`config.mk`:
```
export PLATFORM = ihp-sg13g2
export DESIGN_NAME = hazard_ctrl
export DESIGN_NICKNAME = d
export VERILOG_FILES = /design/src/rtl/rv32_pkg.sv /design/src/rtl/sat_counter.sv /design/src/rtl/hazard_ctrl.sv
export SDC_FILE = /design/constraint.sdc
export NUM_CORES = 1
export LEC_CHECK = 0
export BUFFER_PORTS_ARGS = -buffer_cell sg13g2_buf_2
export CORE_MARGIN = 20
export CORE_UTILIZATION = 55
export CTS_BUF_LIST = sg13g2_buf_16
export DETAILED_ROUTE_END_ITERATION = 10
export GPL_TIMING_DRIVEN = 0
export HOLD_SLACK_MARGIN = 0.05
export PLACE_DENSITY = 0.95
export REMOVE_ABC_BUFFERS = 1
export SLEW_MARGIN = 20
export SYNTH_ARGS = -nofsm -noshare
export SYNTH_HDL_FRONTEND = slang
export SYNTH_HIERARCHICAL = 1
export SYNTH_SLANG_ARGS = --single-unit
```
`constraint.sdc`:
```
create_clock -name clk -period 4.2 [get_ports clk]
set_input_delay 0.84 -clock clk [delete_from_list [all_inputs] [get_ports clk]]
set_output_delay 0.84 -clock clk [all_outputs]
set_load 0.1 [all_outputs]
```
`src/rtl/rv32_pkg.sv`:
```
// rtl/rv32_pkg.sv - shared types and constants for the rv32i pipeline controller
package rv32_pkg;

    typedef enum logic [1:0] {
        RUN      = 2'd0,
        MEM_WAIT = 2'd1,
        DRAIN    = 2'd2
    } ctrl_state_t;

    localparam logic [31:0] NOP_INSTR  = 32'h00000013;
    localparam logic [4:0]  REG_ZERO   = 5'd0;
    localparam logic [1:0]  DRAIN_LOAD = 2'd3;

endpackage

```
`src/rtl/sat_counter.sv`:
```
// rtl/sat_counter.sv - free-running event counter that sticks at all-ones
module sat_counter #(
    parameter int W = 32
) (
    input  logic         clk,
    input  logic         rst,
    input  logic         inc,
    output logic [W-1:0] q
);

    // Count qualifying cycles, holding at the maximum value instead of wrapping.
    always_ff @(posedge clk) begin
        if (rst) begin
            q <= '0;
        end else if (inc && (q != '1)) begin
            q <= q + 1'b1;
        end
    end

endmodule

```
`src/rtl/hazard_ctrl.sv`:
```
// rtl/hazard_ctrl.sv - stall/flush/bubble generation for the 5-stage rv32i pipeline
module hazard_ctrl
    import rv32_pkg::*;
#(
    parameter int MEM_TIMEOUT = 255,
    parameter int CNT_W       = 32
) (
    input  logic             clk,
    input  logic             rst,
    input  logic [4:0]       id_rs1,
    input  logic [4:0]       id_rs2,
    input  logic             id_use_rs1,
    input  logic             id_use_rs2,
    input  logic             id_fence_i,
    input  logic [31:0]      id_pc,
    input  logic [4:0]       ex_rd,
    input  logic             ex_mem_read,
    input  logic             ex_redirect,
    input  logic [31:0]      ex_target,
    input  logic             dmem_req,
    input  logic             dmem_ready,
    output logic             pc_stall,
    output logic             if_id_stall,
    output logic             if_id_flush,
    output logic             id_ex_flush,
    output logic             ex_mem_stall,
    output logic             mem_wb_bubble,
    output logic             pc_redirect,
    output logic [31:0]      pc_redirect_addr,
    output logic             mem_timeout,
    output logic [CNT_W-1:0] stall_cnt,
    output logic [CNT_W-1:0] flush_cnt
);

    localparam logic [16:0] TIMEOUT_LIM = 17'(MEM_TIMEOUT);

    ctrl_state_t state, state_next;
    logic [1:0]  drain_cnt, drain_next;
    logic [15:0] wait_cnt;
    logic [16:0] wait_inc;
    logic        mem_stall_req;
    logic        load_use;

    assign mem_stall_req = dmem_req && !dmem_ready;
    assign load_use      = ex_mem_read && (ex_rd != REG_ZERO) &&
                           ((id_use_rs1 && (id_rs1 == ex_rd)) ||
                            (id_use_rs2 && (id_rs2 == ex_rd)));
    assign wait_inc      = {1'b0, wait_cnt} + 17'd1;

    // Register the controller state, drain countdown, memory-wait length and sticky timeout.
    always_ff @(posedge clk) begin
        if (rst) begin
            state       <= RUN;
            drain_cnt   <= 2'd0;
            wait_cnt    <= 16'd0;
            mem_timeout <= 1'b0;
        end else begin
            state     <= state_next;
            drain_cnt <= drain_next;
            if (state == MEM_WAIT) begin
                if (wait_cnt != '1) begin
                    wait_cnt <= wait_inc[15:0];
                end
                if (wait_inc >= TIMEOUT_LIM) begin
                    mem_timeout <= 1'b1;
                end
            end else begin
                wait_cnt <= 16'd0;
            end
        end
    end

    // Decode hazards in priority order into next state and the pipeline control pins.
    always_comb begin
        state_next       = state;
        drain_next       = drain_cnt;
        pc_stall         = 1'b0;
        if_id_stall      = 1'b0;
        if_id_flush      = 1'b0;
        id_ex_flush      = 1'b0;
        ex_mem_stall     = 1'b0;
        mem_wb_bubble    = 1'b0;
        pc_redirect      = 1'b0;
        pc_redirect_addr = 32'd0;
        if (!rst) begin
            case (state)
                RUN: begin
                    if (mem_stall_req) begin
                        // The frozen EX instruction keeps any redirect for later.
                        pc_stall      = 1'b1;
                        if_id_stall   = 1'b1;
                        ex_mem_stall  = 1'b1;
                        mem_wb_bubble = 1'b1;
                        state_next    = MEM_WAIT;
                    end else if (ex_redirect) begin
                        pc_redirect      = 1'b1;
                        pc_redirect_addr = ex_target;
                        if_id_flush      = 1'b1;
                        id_ex_flush      = 1'b1;
                    end else if (load_use) begin
                        pc_stall    = 1'b1;
                        if_id_stall = 1'b1;
                        id_ex_flush = 1'b1;
                    end else if (id_fence_i) begin
                        pc_stall    = 1'b1;
                        if_id_stall = 1'b1;
                        id_ex_flush = 1'b1;
                        drain_next  = DRAIN_LOAD;
                        state_next  = DRAIN;
                    end
                end
                MEM_WAIT: begin
                    if (!dmem_ready) begin
                        pc_stall      = 1'b1;
                        if_id_stall   = 1'b1;
                        ex_mem_stall  = 1'b1;
                        mem_wb_bubble = 1'b1;
                    end else begin
                        state_next = RUN;
                    end
                end
                DRAIN: begin
                    if (mem_stall_req) begin
                        // Older stores are still completing; hold the drain count.
                        pc_stall      = 1'b1;
                        if_id_stall   = 1'b1;
                        ex_mem_stall  = 1'b1;
                        mem_wb_bubble = 1'b1;
                    end else if (drain_cnt == 2'd0) begin
                        // Refetch everything after the FENCE.I.
                        pc_redirect      = 1'b1;
                        pc_redirect_addr = id_pc + 32'd4;
                        if_id_flush      = 1'b1;
                        id_ex_flush      = 1'b1;
                        state_next       = RUN;
                    end else begin
                        pc_stall    = 1'b1;
                        if_id_stall = 1'b1;
                        id_ex_flush = 1'b1;
                        drain_next  = drain_cnt - 2'd1;
                    end
                end
                default: begin
                    state_next = RUN;
                end
            endcase
        end
    end

    sat_counter #(.W(CNT_W)) u_stall_cnt (
        .clk (clk),
        .rst (rst),
        .inc (pc_stall),
        .q   (stall_cnt)
    );

    sat_counter #(.W(CNT_W)) u_flush_cnt (
        .clk (clk),
        .rst (rst),
        .inc (if_id_flush),
        .q   (flush_cnt)
    );

endmodule
```
==> flow_summary.rst, run 1 <==
.. list-table::
   :header-rows: 1

   * - Metric
     - Value
   * - First-pass iteration count of the detailed router
     - 5
   * - Slew at the pin closest to its max-slew limit
     - approximately 0.60 ns
   * - Initial cell density of the core
     - between 50% and 60%
   * - Final critical delay including setup and external delays
     - 3.24 ns
   * - Critical Path AT
     - 2.40 ns
   * - Cell at the root of the clock tree
     - sg13g2_buf_16
   * - Status
     - complete, but fails checks
   * - Number of filler instances in the final layout
     - 827
   * - Number of nets with antenna violations after routing
     - 0
   * - Number of antenna violations at the first check in global routing
     - 0
   * - Gate count of the mapped netlist
     - 706
   * - Source of the worst hold timing path
     - mem_timeout$_SDFFE_PP0P_
   * - Wl on Metal2
     - 13,900 µm
   * - Clock network latency to the later pin of the worst-skew pair
     - 0.21 ns
   * - Placement row count
     - 35
   * - Tap Count
     - 0
   * - Total of flip-flops plus latches after synthesis
     - between 80 and 90
   * - Failing checks
     - fanout limit
   * - Post-route DRC
     - 0
   * - Final core area utilization
     - 74.8%
   * - Pleak
     - approximately 360 nW
   * - CTS Buf Count
     - 17
   * - Top-area cell type share of the netlist area
     - 40.4%
   * - Width of the chip
     - 177 µm
   * - Wire length of the first global-routing pass
     - a little under 40,000 µm
   * - Library cell appearing most often on the critical path
     - sg13g2_buf_2
   * - Startpoint types
     - input port
   * - Number of antenna repair diodes
     - 0
   * - Metal3 wire length
     - 10,700 µm
   * - Die Footprint
     - 31,300 µm²
   * - Clock transition at the registers of the reported paths
     - 0.02 ns
   * - Top achievable clock speed
     - 308 MHz
   * - Unique masters post-synth
     - 35
   * - Crit path buf inv count
     - 2
   * - Hold buffer count at cts
     - 0
   * - IO Pins
     - 192
   * - Synthesized area per cell
     - 14.6 µm²
   * - Cell-by-cell listing of the critical path
     - buf_2, xor2_1, nor4_1, a22oi_1, or2_1, a221oi_1, buf_2
   * - Endpoints failing setup
     - 0
   * - Max_cap viols
     - 0
   * - Area of all placed cells without fillers
     - between 10,000 and 15,000 µm²
   * - Final HPWL DP
     - 20,300 µm
   * - Share of synthesized area occupied by flip-flops and latches
     - 40.4%
   * - Area growth syn-to-layout
     - 30.8%
   * - Launch point of the worst reg-to-reg path
     - state[0]$_SDFFE_PP0P_
   * - Clock tree from TritonCTS
     - done
   * - Maximum number of pins on one net before global-route repair
     - 17
   * - Worst Clk Skew
     - just over 0.007 ns
   * - Drt wl/cell
     - about 25 µm
   * - Drt initial violations
     - 404
   * - Type of the tightest min-delay check
     - register to register
   * - WL final
     - 25,700 µm
   * - Total Power
     - 2.17 mW
   * - Main synth FF type
     - sg13g2_dfrbpq_1
   * - Nets
     - approximately 1,100
   * - Number of I/O port buffers
     - 191
   * - Layout cell share with drive strength beyond 1
     - a little under a quarter
   * - Setup CP Type
     - input port to primary output
   * - Final period util
     - slightly below 80%
   * - Final GP Congestion
     - 0.595
   * - Core Footprint
     - 18,000 µm²
   * - Max-fanout violation count
     - 1
   * - CTS Sinks
     - 85
   * - Global-route usage over all layers
     - a little over a tenth
   * - Total overflow reported by the global router
     - 0
   * - H-tree depth
     - 4
   * - Relative slew slack
     - 76.2%
   * - Leading cell types by total area after synthesis
     - sg13g2_dfrbpq_1 40%, sg13g2_xor2_1 4.9%, sg13g2_o21ai_1 4.7%
   * - Crit path max fanout
     - 8
   * - Endpoint required time on the critical path
     - between 3 and 4 ns
   * - Capturing element type of the critical path
     - primary output
   * - Fin. Hold Viols
     - 0
   * - Ratio of total power to cell area
     - 161 nW/µm²
   * - Via count of the first global-routing pass
     - 5,773
   * - Post-CTS resize count
     - 0
   * - Total cell area at the placement stage
     - 12,700 µm²
   * - Cell with the largest stage delay on the worst path
     - sg13g2_a221oi_1
   * - Largest stage delay on the critical path
     - 0.50 ns
   * - Biggest area consumer among synthesized cells
     - sg13g2_dfrbpq_1
   * - VDD IR-drop max
     - 0.00693 V
   * - Amount of wire on Metal4 after detailed routing
     - 1140 µm
   * - Maximum root-to-sink buffer count
     - 2
   * - Slew Limit Fails
     - 0
   * - Synthesis Warnings
     - 5
   * - Start point of the critical path
     - ex_rd[2]
   * - Netlist area before placement
     - 10,300 µm²
   * - RSZ-0062 raised after global routing
     - false
   * - Routed vias/inst
     - 6.05
   * - Die Ht
     - 177 µm
   * - Via count
     - ~6,000
   * - Post CTS Setup Buffer Count
     - 0
   * - Delay-heaviest family, CP
     - compound AO/OA/AOI/OAI gates
==> flip-flops by register name (all words and copies together) (netlist names) <==
signal	count
u_flush_cnt/q	32
state	2
u_stall_cnt/q	32
mem_timeout	1
drain_cnt	2
wait_cnt	16
==> worst reg2reg max path, delay by kind of cell (launching register included) <==
family / cells / stage delay (ns)
buf+inv: 3 / 0.59
simple gates: 8 / 1.68
flops: 1 / 0.17
compound gates: 1 / 0.09
==> where the power goes <==
group | switching, mW | internal [mW] | total, mW
clock | 0.273 | 0.592 | 0.865
sequential | 0.00347 | 1.10 | 1.11
combinational | 0.142 | 0.0579 | 0.200
==> per-layer routing <==
layer | vias to the layer above | global-route usage (%) | part of all wire (%)
Metal2 | 2800 | 29.2 | 54
Metal3 | 235 | 15.3 | 41
Metal4 | 5 | 0.131 | 4.4
Metal5 | - | 0 | 0.035
Metal1 | 3091 | - | -
==> placed cells by master (no fill, tap or decap), drive strengths merged <==
master / synthesis / routed
buf: 32 / 246
dfrbpq: 85 / 85
tiehi: 3 / 85
nor2: 66 / 66
nand2: 61 / 61
a21oi: 55 / 55
o21ai: 54 / 54
nand4: 41 / 41
inv: 28 / 39
nand3: 38 / 38
xor2: 35 / 35
nor3: 30 / 30
xnor2: 26 / 26
and2: 20 / 20
and4: 20 / 20
nor4: 18 / 18
or3: 18 / 18
nor2b: 16 / 16
and3: 15 / 15
a22oi: 12 / 12
nand2b: 10 / 10
or2: 7 / 7
a221oi: 6 / 6
mux2: 5 / 5
a21o: 3 / 3
or4: 1 / 1
nand3b: 1 / 1
==> cell usage after synthesis (10+ instances only) <==
library cell      n
sg13g2_and2_1    20
sg13g2_nand3_1   38
sg13g2_dfrbpq_1  85
sg13g2_nor2b_1   16
sg13g2_and4_1    18
sg13g2_a22oi_1   12
sg13g2_a21oi_1   51
sg13g2_nand2_1   61
sg13g2_or3_1     11
sg13g2_nand2b_1  10
sg13g2_nor4_1    15
sg13g2_nor3_1    26
sg13g2_xor2_1    35
sg13g2_nor2_1    66
sg13g2_nand4_1   41
sg13g2_buf_1     29
sg13g2_and3_1    15
sg13g2_xnor2_1   26
sg13g2_o21ai_1   54
sg13g2_inv_1     28
==> stage by stage <==
step	setup TNS (ns)	cells	setup WS (ns)	hold slack (ns)
3_5_place_dp	0	985	0.815	0.302
3_3_place_gp	0	947	0.102	0.271
4_1_cts	0	1013	0.990	0.311
5_1_grt	0	1013	0.834	0.322
2_1_floorplan	-14.29	756	-0.607	0.284
6_report	0	1013	0.956	0.306
==> layout make-up <==
type                    count  area, µm²  area share, %
clock buffers              17        771           5.72
repair buffers            229       2010           14.9
multi-input cells         558       5720           42.4
inverters                  28        152           1.13
flip-flops and latches     85       4160           30.9
clock inverters            11       59.9          0.444
tie cells                  85        617           4.57
==> cells by family (layout without fill, tap and decap cells) <==
group,after synthesis,after routing,share of synthesized area (%)
other,3,85,0.211
DFF,85,85,40.4
muxes,5,5,0.880
xor gates and xnor gates,61,61,8.58
AOI/OAI and AO/OA,130,130,12.3
and+or+nand+nor,362,362,33.7
buffers and inverters,60,285,3.98
==> worst paths after layout <==
path	cells after the start	endpoint	slack [ns]
max reg2reg	12	u_flush_cnt/q[27]$_SDFFE_PP0P_	1.54
min reg2reg	2	mem_timeout$_SDFFE_PP0P_	0.31
max	7	pc_stall	0.96
min	2	mem_timeout$_SDFFE_PP0P_	0.31
Power figures use the tool's default switching activity.
==> run 2, diff against run 1 <==
--- a/config.mk
+++ b/config.mk
@@ -7,12 +7,12 @@
 export LEC_CHECK = 0
 export BUFFER_PORTS_ARGS = -buffer_cell sg13g2_buf_2
 export CORE_MARGIN = 20
-export CORE_UTILIZATION = 55
+export CORE_UTILIZATION = 49
 export CTS_BUF_LIST = sg13g2_buf_16
 export DETAILED_ROUTE_END_ITERATION = 10
 export GPL_TIMING_DRIVEN = 0
 export HOLD_SLACK_MARGIN = 0.05
-export PLACE_DENSITY = 0.95
+export PLACE_DENSITY = 0.91
 export REMOVE_ABC_BUFFERS = 1
 export SLEW_MARGIN = 20
 export SYNTH_ARGS = -nofsm -noshare
==> constraint.sdc (replaced) <==
create_clock -name clk -period 2.8 [get_ports clk]
set_input_delay 0.56 -clock clk [delete_from_list [all_inputs] [get_ports clk]]
set_output_delay 0.56 -clock clk [all_outputs]
set_load 0.1 [all_outputs]
==> flow_summary.rst, run 2 (synthesis gave the netlist of run 1 again) <==
.. list-table::
   :header-rows: 1

   * - Metric
     - Value
   * - Status
     - complete, but fails checks
   * - Failing checks
     - fanout limit
   * - Slew Limit Fails
     - 0 (unchanged)
   * - Critical Path AT
     - 2.11 ns (-0.29 ns)
   * - Reg2reg path depth
     - 12 (unchanged)
   * - Final critical delay including setup and external delays
     - 2.67 ns
   * - Drt wl/cell
     - 25.2 µm (-0.74%)
   * - Via count
     - 6,092 (-0.64%)
   * - Fin. Hold Viols
     - 0 (unchanged)
   * - Cell internal pwr
     - 2.63 mW (+50%)
   * - Slew at the pin closest to its max-slew limit
     - 0.441 ns (-0.156 ns)
   * - Final GP Congestion
     - 0.540 (-9.3%)
   * - Wire length of the first global-routing pass
     - 38,400 µm (-2.0%)
   * - Power share of the combinational group
     - 9.3% (about the same)
   * - Type of the tightest min-delay check
     - register to register
   * - Amount of wire on Metal4 after detailed routing
     - 1130 µm (-0.62%)
   * - Hold endpoint
     - mem_timeout$_SDFFE_PP0P_
   * - Setup CP Type
     - input port to primary output
   * - Number of I/O port buffers
     - 191 (unchanged)
   * - Relative slew slack
     - 82.4% (+6.2 points)
   * - Final period util
     - 95.3%
   * - Max_cap viols
     - 0 (unchanged)
   * - Clock network latency to the later pin of the worst-skew pair
     - 0.21 ns (about the same)
   * - First-pass iteration count of the detailed router
     - 5 (unchanged)
   * - Die Footprint
     - 34,300 µm² (+9.4%)
   * - Cell at the root of the clock tree
     - sg13g2_buf_16
   * - Hold buffer count at cts
     - 0 (unchanged)
   * - Die Ht
     - 185 µm (+4.6%)
   * - Ratio of total power to cell area
     - 240 nW/µm² (+49%)
   * - Width of the chip
     - 185 µm (+4.6%)
   * - Reg-to-reg critical path endpoint
     - u_flush_cnt/q[11]$_SDFFE_PP0P_
   * - Worst hold path cell count
     - 2 (unchanged)
   * - Endpoints failing setup
     - 0 (unchanged)
   * - Setup slack on the worst flop-to-flop path
     - 0.37 ns (-1.17 ns)
   * - Worst path setup slack after routing
     - 0.132 ns (-0.823 ns)
   * - H-tree depth
     - 4 (unchanged)
   * - Total Power
     - 3.26 mW (+50%)
   * - Layout cell share with drive strength beyond 1
     - 23.3% (+0.84 points)
   * - CTS Buf Count
     - 17 (unchanged)
   * - Wl on Metal2
     - 14,400 µm (+3.5%)
   * - Drt initial violations
     - 411 (+1.7%)
   * - VDD IR-drop max
     - 0.00301 V (-57%)
   * - Top achievable clock speed
     - 375 MHz
   * - Max-fanout violation count
     - 1 (unchanged)
   * - RSZ-0062 raised after global routing
     - false
   * - Worst Clk Skew
     - 0.00426 ns (-0.00286 ns)
   * - Core Footprint
     - 20,200 µm² (+12%)
   * - Area growth syn-to-layout
     - 31.5%
   * - Post-route DRC
     - 0 (unchanged)
   * - Crit path max fanout
     - 8 (unchanged)
   * - Capturing element type of the critical path
     - primary output
   * - WL final
     - 25,600 µm (-0.54%)
   * - Pleak
     - 493 nW (+36%)
   * - Net Switching
     - 0.624 mW (+49%)
   * - Final HPWL DP
     - 20,500 µm (+0.76%)
   * - Maximum number of pins on one net before global-route repair
     - 17 (unchanged)
   * - Tap Count
     - 0 (unchanged)
   * - Number of antenna repair diodes
     - 0 (unchanged)
   * - Clock tree from TritonCTS
     - done
   * - Area of all placed cells without fillers
     - 13,600 µm² (+0.51%)
   * - Total cell area at the placement stage
     - 12,600 µm² (-0.11%)
   * - Part of the total power dissipated in sequential elements
     - 51.0% (about the same)
   * - Routed vias/inst
     - 6.00 (-0.83%)
   * - Launch point of the worst reg-to-reg path
     - state[0]$_SDFFE_PP0P_
   * - Maximum root-to-sink buffer count
     - 2 (unchanged)
   * - IO Pins
     - 192 (unchanged)
   * - Startpoint types
     - input port
   * - Initial cell density of the core
     - 51.0% (-6.1 points)
   * - CTS Sinks
     - 85 (unchanged)
   * - Nets
     - 1,094 (+0.18%)
   * - Minimum setup slack after placement
     - -0.373 ns (-1.19 ns)
   * - Switching power as a share of total power
     - 19.2% (-0.077 points)
   * - Endpoint required time on the critical path
     - 2.24 ns (-1.12 ns)
   * - Global-route usage over all layers
     - 9.65% (-1.1 points)
   * - Commonest non-fill, non-tap cell in the layout
     - sg13g2_buf_2
   * - Source of the worst hold timing path
     - mem_timeout$_SDFFE_PP0P_
   * - Power share of the clock group
     - 39.7% (about the same)
   * - Number of nets with antenna violations after routing
     - 0 (unchanged)
   * - Via count of the first global-routing pass
     - 5,802 (+0.50%)
   * - Total overflow reported by the global router
     - 0 (unchanged)
   * - Placement row count
     - 37 (+5.7%)
   * - Number of antenna violations at the first check in global routing
     - 0 (unchanged)
   * - Highest-count cells in the layout ignoring fill and taps
     - 193 x sg13g2_buf_2, 85 x sg13g2_dfrbpq_1, 85 x sg13g2_tiehi
   * - Clock transition at the registers of the reported paths
     - 0.02 ns (about the same)
   * - Largest registers ranked by flip-flop count
     - u_flush_cnt/q (32), u_stall_cnt/q (32), wait_cnt (16)
   * - Metal3 wire length
     - 10,000 µm (-5.9%)
[run 2: cell types whose count changed in the layout (fill, tap and decap cells not counted), sizes merged]
cell,previous run,this run
buf,246,248
[run 2: timing repair]
item	in CTS	in global routing
endpoints found under the setup margin	25	17
resized for setup	6	3
gates cloned	0	0
pin swaps	2	1
setup buffers	2	2
[run 2: how the worst max path moves through the flow]
stage	slack, ns	from	to	cells after the start
global route	0.009	rst	u_flush_cnt/q[11]$_SDFFE_PP0P_	13
finish	0.13	dmem_req	pc_redirect_addr[20]	10
detailed placement	-0.37	dmem_req	u_flush_cnt/q[27]$_SDFFE_PP0P_	12
CTS	0.06	rst	u_flush_cnt/q[27]$_SDFFE_PP0P_	12
global placement	-1.21	dmem_req	u_flush_cnt/q[11]$_SDFFE_PP0P_	10
floorplan	-1.73	ex_rd[2]	u_stall_cnt/q[28]$_SDFFE_PP0P_	10
[run 2: routing by layer]
| metal | share of wire [%] | GRT usage (%) |
|---|---|---|
| Metal2 | 56 | 26.5 |
| Metal3 | 39 | 13.5 |
| Metal4 | 4.4 | 0.172 |
| Metal5 | 0.027 | 0 |
[run 2: final cells by class]
type                    count  area (µm²)
multi-input cells         558        5740
inverters                  28         152
clock inverters            11        59.9
flip-flops and latches     85        4160
repair buffers            231        2060
fillers                  1019        6650
tie cells                  85         617
clock buffers              17         771
[run 2: stage by stage]
| stage | instances | utilization (%) | setup TNS, ns | hold slack (ns) |
|---|---|---|---|---|
| after floorplan | 756 | - | -91.00 | 0.284 |
| final | 1015 | 67.1 | 0 | 0.290 |
| after global routing | 1015 | 67.1 | 0 | 0.323 |
| after CTS | 1013 | 66.9 | 0 | 0.295 |
| after global placement | 947 | 61.3 | -51.94 | 0.272 |
| after detailed placement | 983 | 62.6 | -6.07 | 0.288 |
[run 2: power by group through the flow]
stage                     clock (mW)  sequential [mW]  combinational, mW
after CTS                       1.31             1.66              0.300
after detailed placement           0             1.67              0.296
final                           1.29             1.66              0.303
after floorplan                    0             1.68              0.170
after global routing            1.35             1.66              0.324
after global placement             0             1.67              0.281
[run 2: critical path, cell delays in order]
cell	delay, ns
sg13g2_buf_2	0.07
sg13g2_nor2b_2	0.12
sg13g2_nor4_2	0.20
sg13g2_buf_1	0.24
sg13g2_and2_1	0.16
sg13g2_buf_1	0.19
sg13g2_buf_1	0.19
sg13g2_nand2_1	0.08
sg13g2_o21ai_1	0.05
sg13g2_buf_2	0.24
==> run 3, diff against run 2 <==
--- a/config.mk
+++ b/config.mk
@@ -5,6 +5,7 @@
 export SDC_FILE = /design/constraint.sdc
 export NUM_CORES = 1
 export LEC_CHECK = 0
+export ABC_AREA = 1
 export BUFFER_PORTS_ARGS = -buffer_cell sg13g2_buf_2
 export CORE_MARGIN = 20
 export CORE_UTILIZATION = 49
@@ -12,7 +13,7 @@
 export DETAILED_ROUTE_END_ITERATION = 10
 export GPL_TIMING_DRIVEN = 0
 export HOLD_SLACK_MARGIN = 0.05
-export PLACE_DENSITY = 0.91
+export PLACE_DENSITY = 0.9
 export REMOVE_ABC_BUFFERS = 1
 export SLEW_MARGIN = 20
 export SYNTH_ARGS = -nofsm -noshare
==> flow_summary.rst, run 3 <==
.. list-table::
   :header-rows: 1

   * - Metric
     - Value
   * - Initial cell density of the core
     - 50.4% (-0.69 points)
   * - Global-route usage over all layers
     - 10.9% (+1.3 points)
   * - Leading cell types by total area after synthesis
     - sg13g2_dfrbpq_1 37%, sg13g2_nand2_1 9.5%, sg13g2_nand3_1 8.0%
   * - Launch point of the worst reg-to-reg path
     - u_stall_cnt/q[3]$_SDFFE_PP0P_
   * - Setup CP Type
     - input port to primary output
   * - Slew Limit Fails
     - 0 (unchanged)
   * - Worst hold path cell count
     - 2 (unchanged)
   * - Clock transition at the registers of the reported paths
     - 0.02 ns (about the same)
   * - Biggest area consumer among synthesized cells
     - sg13g2_dfrbpq_1
   * - Die Footprint
     - 36,500 µm² (+6.6%)
   * - Slew at the pin closest to its max-slew limit
     - 0.348 ns (-0.0933 ns)
   * - Final HPWL DP
     - 22,000 µm (+7.4%)
   * - Largest registers ranked by flip-flop count
     - u_flush_cnt/q (32), u_stall_cnt/q (32), wait_cnt (16)
   * - Ratio of total power to cell area
     - 251 nW/µm² (+4.6%)
   * - Drt wl/cell
     - 24.7 µm (-2.2%)
   * - Main synth FF type
     - sg13g2_dfrbpq_1
   * - Layout cell share with drive strength beyond 1
     - 25.1% (+1.8 points)
   * - Max-fanout violation count
     - 1 (unchanged)
   * - Capturing element type of the critical path
     - primary output
   * - Width of the chip
     - 191 µm (+3.2%)
   * - Total overflow reported by the global router
     - 0 (unchanged)
   * - Most used standard cells in the synthesized netlist
     - 147 x sg13g2_nand2_1, 120 x sg13g2_nor2_1, 118 x sg13g2_inv_1
   * - Via count
     - 7,422 (+22%)
   * - Cell at the root of the clock tree
     - sg13g2_buf_16
   * - Endpoints failing setup
     - 11 (+11)
   * - Hold buffer count at cts
     - 0 (unchanged)
   * - WL final
     - 31,800 µm (+24%)
   * - Failing checks
     - fanout limit, setup timing
   * - Type of the tightest min-delay check
     - register to register
   * - Placement row count
     - 39 (+5.4%)
   * - Final core area utilization
     - 69.7% (+2.6 points)
   * - Core Footprint
     - 22,200 µm² (+10%)
   * - Worst path setup slack after routing
     - -0.458 ns (-0.590 ns)
   * - CTS Buf Count
     - 17 (unchanged)
   * - CTS Sinks
     - 85 (unchanged)
   * - Highest-count cells in the layout ignoring fill and taps
     - 178 x sg13g2_buf_2, 138 x sg13g2_nand2_1, 121 x sg13g2_inv_1
   * - Endpoint required time on the critical path
     - 2.24 ns (about the same)
   * - H-tree depth
     - 4 (unchanged)
   * - Final critical delay including setup and external delays
     - 3.26 ns (+0.590 ns)
   * - Commonest non-fill, non-tap cell in the layout
     - sg13g2_buf_2
   * - Final period util
     - 116% (+21 points)
   * - RSZ-0062 raised after global routing
     - true
   * - First-pass iteration count of the detailed router
     - 5 (unchanged)
   * - VDD IR-drop max
     - 0.00470 V (+56%)
   * - Minimum hold slack
     - 0.304 ns (+0.0141 ns)
   * - Area growth syn-to-layout
     - 38.4%
   * - Synthesis Warnings
     - 5 (unchanged)
   * - Top achievable clock speed
     - 307 MHz (-18%)
   * - Unique masters post-synth
     - 29 (-17%)
   * - Via count of the first global-routing pass
     - 6,669 (+15%)
   * - Most numerous cell in the Yosys netlist
     - sg13g2_nand2_1
   * - Setup slack on the worst flop-to-flop path
     - 0.15 ns (-0.22 ns)
   * - Maximum root-to-sink buffer count
     - 2 (unchanged)
   * - Synthesized area per cell
     - 12.4 µm² (-15%)
   * - Post-route DRC
     - 0 (unchanged)
   * - Crit path max fanout
     - 6 (-2)
   * - Maximum number of pins on one net before global-route repair
     - 17 (unchanged)
   * - Relative slew slack
     - 86.1% (+3.7 points)
   * - Tap Count
     - 0 (unchanged)
   * - Nets
     - 1,368 (+25%)
   * - Number of nets with antenna violations after routing
     - 0 (unchanged)
   * - Number of antenna repair diodes
     - 0 (unchanged)
   * - Die Ht
     - 191 µm (+3.2%)
   * - Register Area
     - 4170 µm² (+0.17%)
   * - Clock tree from TritonCTS
     - done
   * - Critical Path AT
     - 2.70 ns (+0.59 ns)
   * - Reg2reg path depth
     - 21 (+9)
   * - Drt initial violations
     - 667 (+62%)
   * - Reg-to-reg critical path endpoint
     - u_stall_cnt/q[9]$_SDFFE_PP0P_
   * - Max_cap viols
     - 0 (unchanged)
   * - Fin. Hold Viols
     - 0 (unchanged)
   * - Total of flip-flops plus latches after synthesis
     - 85 (unchanged)
   * - Pleak
     - 532 nW (+7.9%)
   * - Gate count of the mapped netlist
     - 903 (+28%)
   * - Multi-input logic area
     - 6130 µm² (+6.8%)
   * - Worst Clk Skew
     - 0.0109 ns (+0.00666 ns)
   * - Netlist area before placement
     - 11,200 µm² (+8.5%)
   * - Number of antenna violations at the first check in global routing
     - 0 (unchanged)
   * - Status
     - complete, but fails checks
   * - Source of the worst hold timing path
     - wait_cnt[1]$_SDFFE_PP0P_
   * - Clock network latency to the later pin of the worst-skew pair
     - 0.22 ns (about the same)
   * - Share of synthesized area occupied by flip-flops and latches
     - 37.2% (-3.2 points)
   * - Number of I/O port buffers
     - 191 (unchanged)
   * - IO Pins
     - 192 (unchanged)
   * - Top-area cell type share of the netlist area
     - 37.2% (-3.2 points)
   * - Number of filler instances in the final layout
     - 1,024 (+0.49%)
   * - Final GP Congestion
     - 0.608 (+13%)
   * - Wire length of the first global-routing pass
     - 45,800 µm (+19%)
   * - Startpoint types
     - input port
   * - Routed vias/inst
     - 5.76 (-4.1%)
   * - Hold endpoint
     - wait_cnt[1]$_SDFFE_PP0P_
run 3: cell count changes after synthesis, sizes merged, moves of 21 or more:
cell,change
nor2,+75
inv,+92
a21oi,+21
nand2,+97
xor2,-26
nand3,+61
o21ai,-38
run 3: worst max-delay path by stage:
stage / start / endpoint / slack (ns) / cells after the start
2_1_floorplan: ex_rd[4] / u_stall_cnt/q[10]$_SDFFE_PP0P_ / -1.52 / 13
3_3_place_gp: u_flush_cnt/q[0]$_SDFFE_PP0P_ / u_flush_cnt/q[2]$_SDFFE_PP0P_ / -1.29 / 13
3_5_place_dp: id_pc[3] / pc_redirect_addr[31] / -0.77 / 16
4_1_cts: id_pc[3] / pc_redirect_addr[31] / -0.35 / 16
5_1_grt: id_pc[3] / pc_redirect_addr[30] / -0.63 / 16
6_report: id_pc[3] / pc_redirect_addr[28] / -0.46 / 16
run 3: repair_timing:
item,in CTS,in global routing
setup buffers,48,28
pin swaps,19,36
cloned,0,0
gates resized for setup,55,54
setup endpoints to repair,75,81
run 3: report_power, final:
| part | total [mW] | internal, mW | switching (mW) |
|---|---|---|---|
| Combinational | 0.813 | 0.225 | 0.588 |
| Clock | 1.29 | 0.887 | 0.403 |
| Sequential | 1.79 | 1.73 | 0.0515 |
run 3: logic make-up after synthesis:
logic type                after synthesis  share of synthesized area, %
AOI/OAI and AO/OA                      96                          8.11
buffers and inverters                 163                          9.36
other                                   3                         0.195
xor gates and xnor gates               50                          6.49
DFF                                    85                          37.2
and+or+nand+nor                       506                          38.6
run 3: area by class of cell:
class / count / share of cell area (%)
tie: 85 / 3.98
timing repair buffer: 319 / 19.7
inverter: 120 / 4.38
clock inverter: 11 / 0.387
sequential: 85 / 26.9
multi-input combinational: 652 / 39.6
clock buffer: 17 / 4.98
run 3: critical path, stage by stage:
cell            delay (ns)
sg13g2_buf_16         0.05
sg13g2_nand2_2        0.06
sg13g2_nor3_2         0.13
sg13g2_nand4_1        0.17
sg13g2_nor3_2         0.14
sg13g2_nand4_1        0.19
sg13g2_nor3_2         0.12
sg13g2_nand4_1        0.17
sg13g2_nor3_2         0.12
sg13g2_nand4_1        0.17
sg13g2_nor3_2         0.20
sg13g2_nand3_1        0.16
sg13g2_nand2_1        0.07
sg13g2_nand3_1        0.12
sg13g2_a21oi_2        0.12
sg13g2_buf_8          0.13
run 3: metrics by stage:
stage	std cells	power, mW	area, µm²	setup TNS (ns)	setup slack (ns)
2_1_floorplan	942	2.34	11400	-85.17	-1.52
3_3_place_gp	1133	2.51	13100	-78.84	-1.29
3_5_place_dp	1196	2.54	13600	-19.13	-0.772
4_1_cts	1272	3.87	15100	-2.74	-0.349
5_1_grt	1289	4.01	15500	-5.93	-0.633
6_report	1289	3.89	15500	-3.43	-0.458
run 3: metal layers:
| layer | vias to the layer above | track usage [%] | wire, µm |
|---|---|---|---|
| Metal2 | 3348 | 31.0 | 17200 |
| Metal5 | - | 0 | 7 |
| Metal4 | 4 | 0.420 | 3010 |
| Metal3 | 439 | 14.3 | 11600 |
| Metal1 | 3631 | - | - |
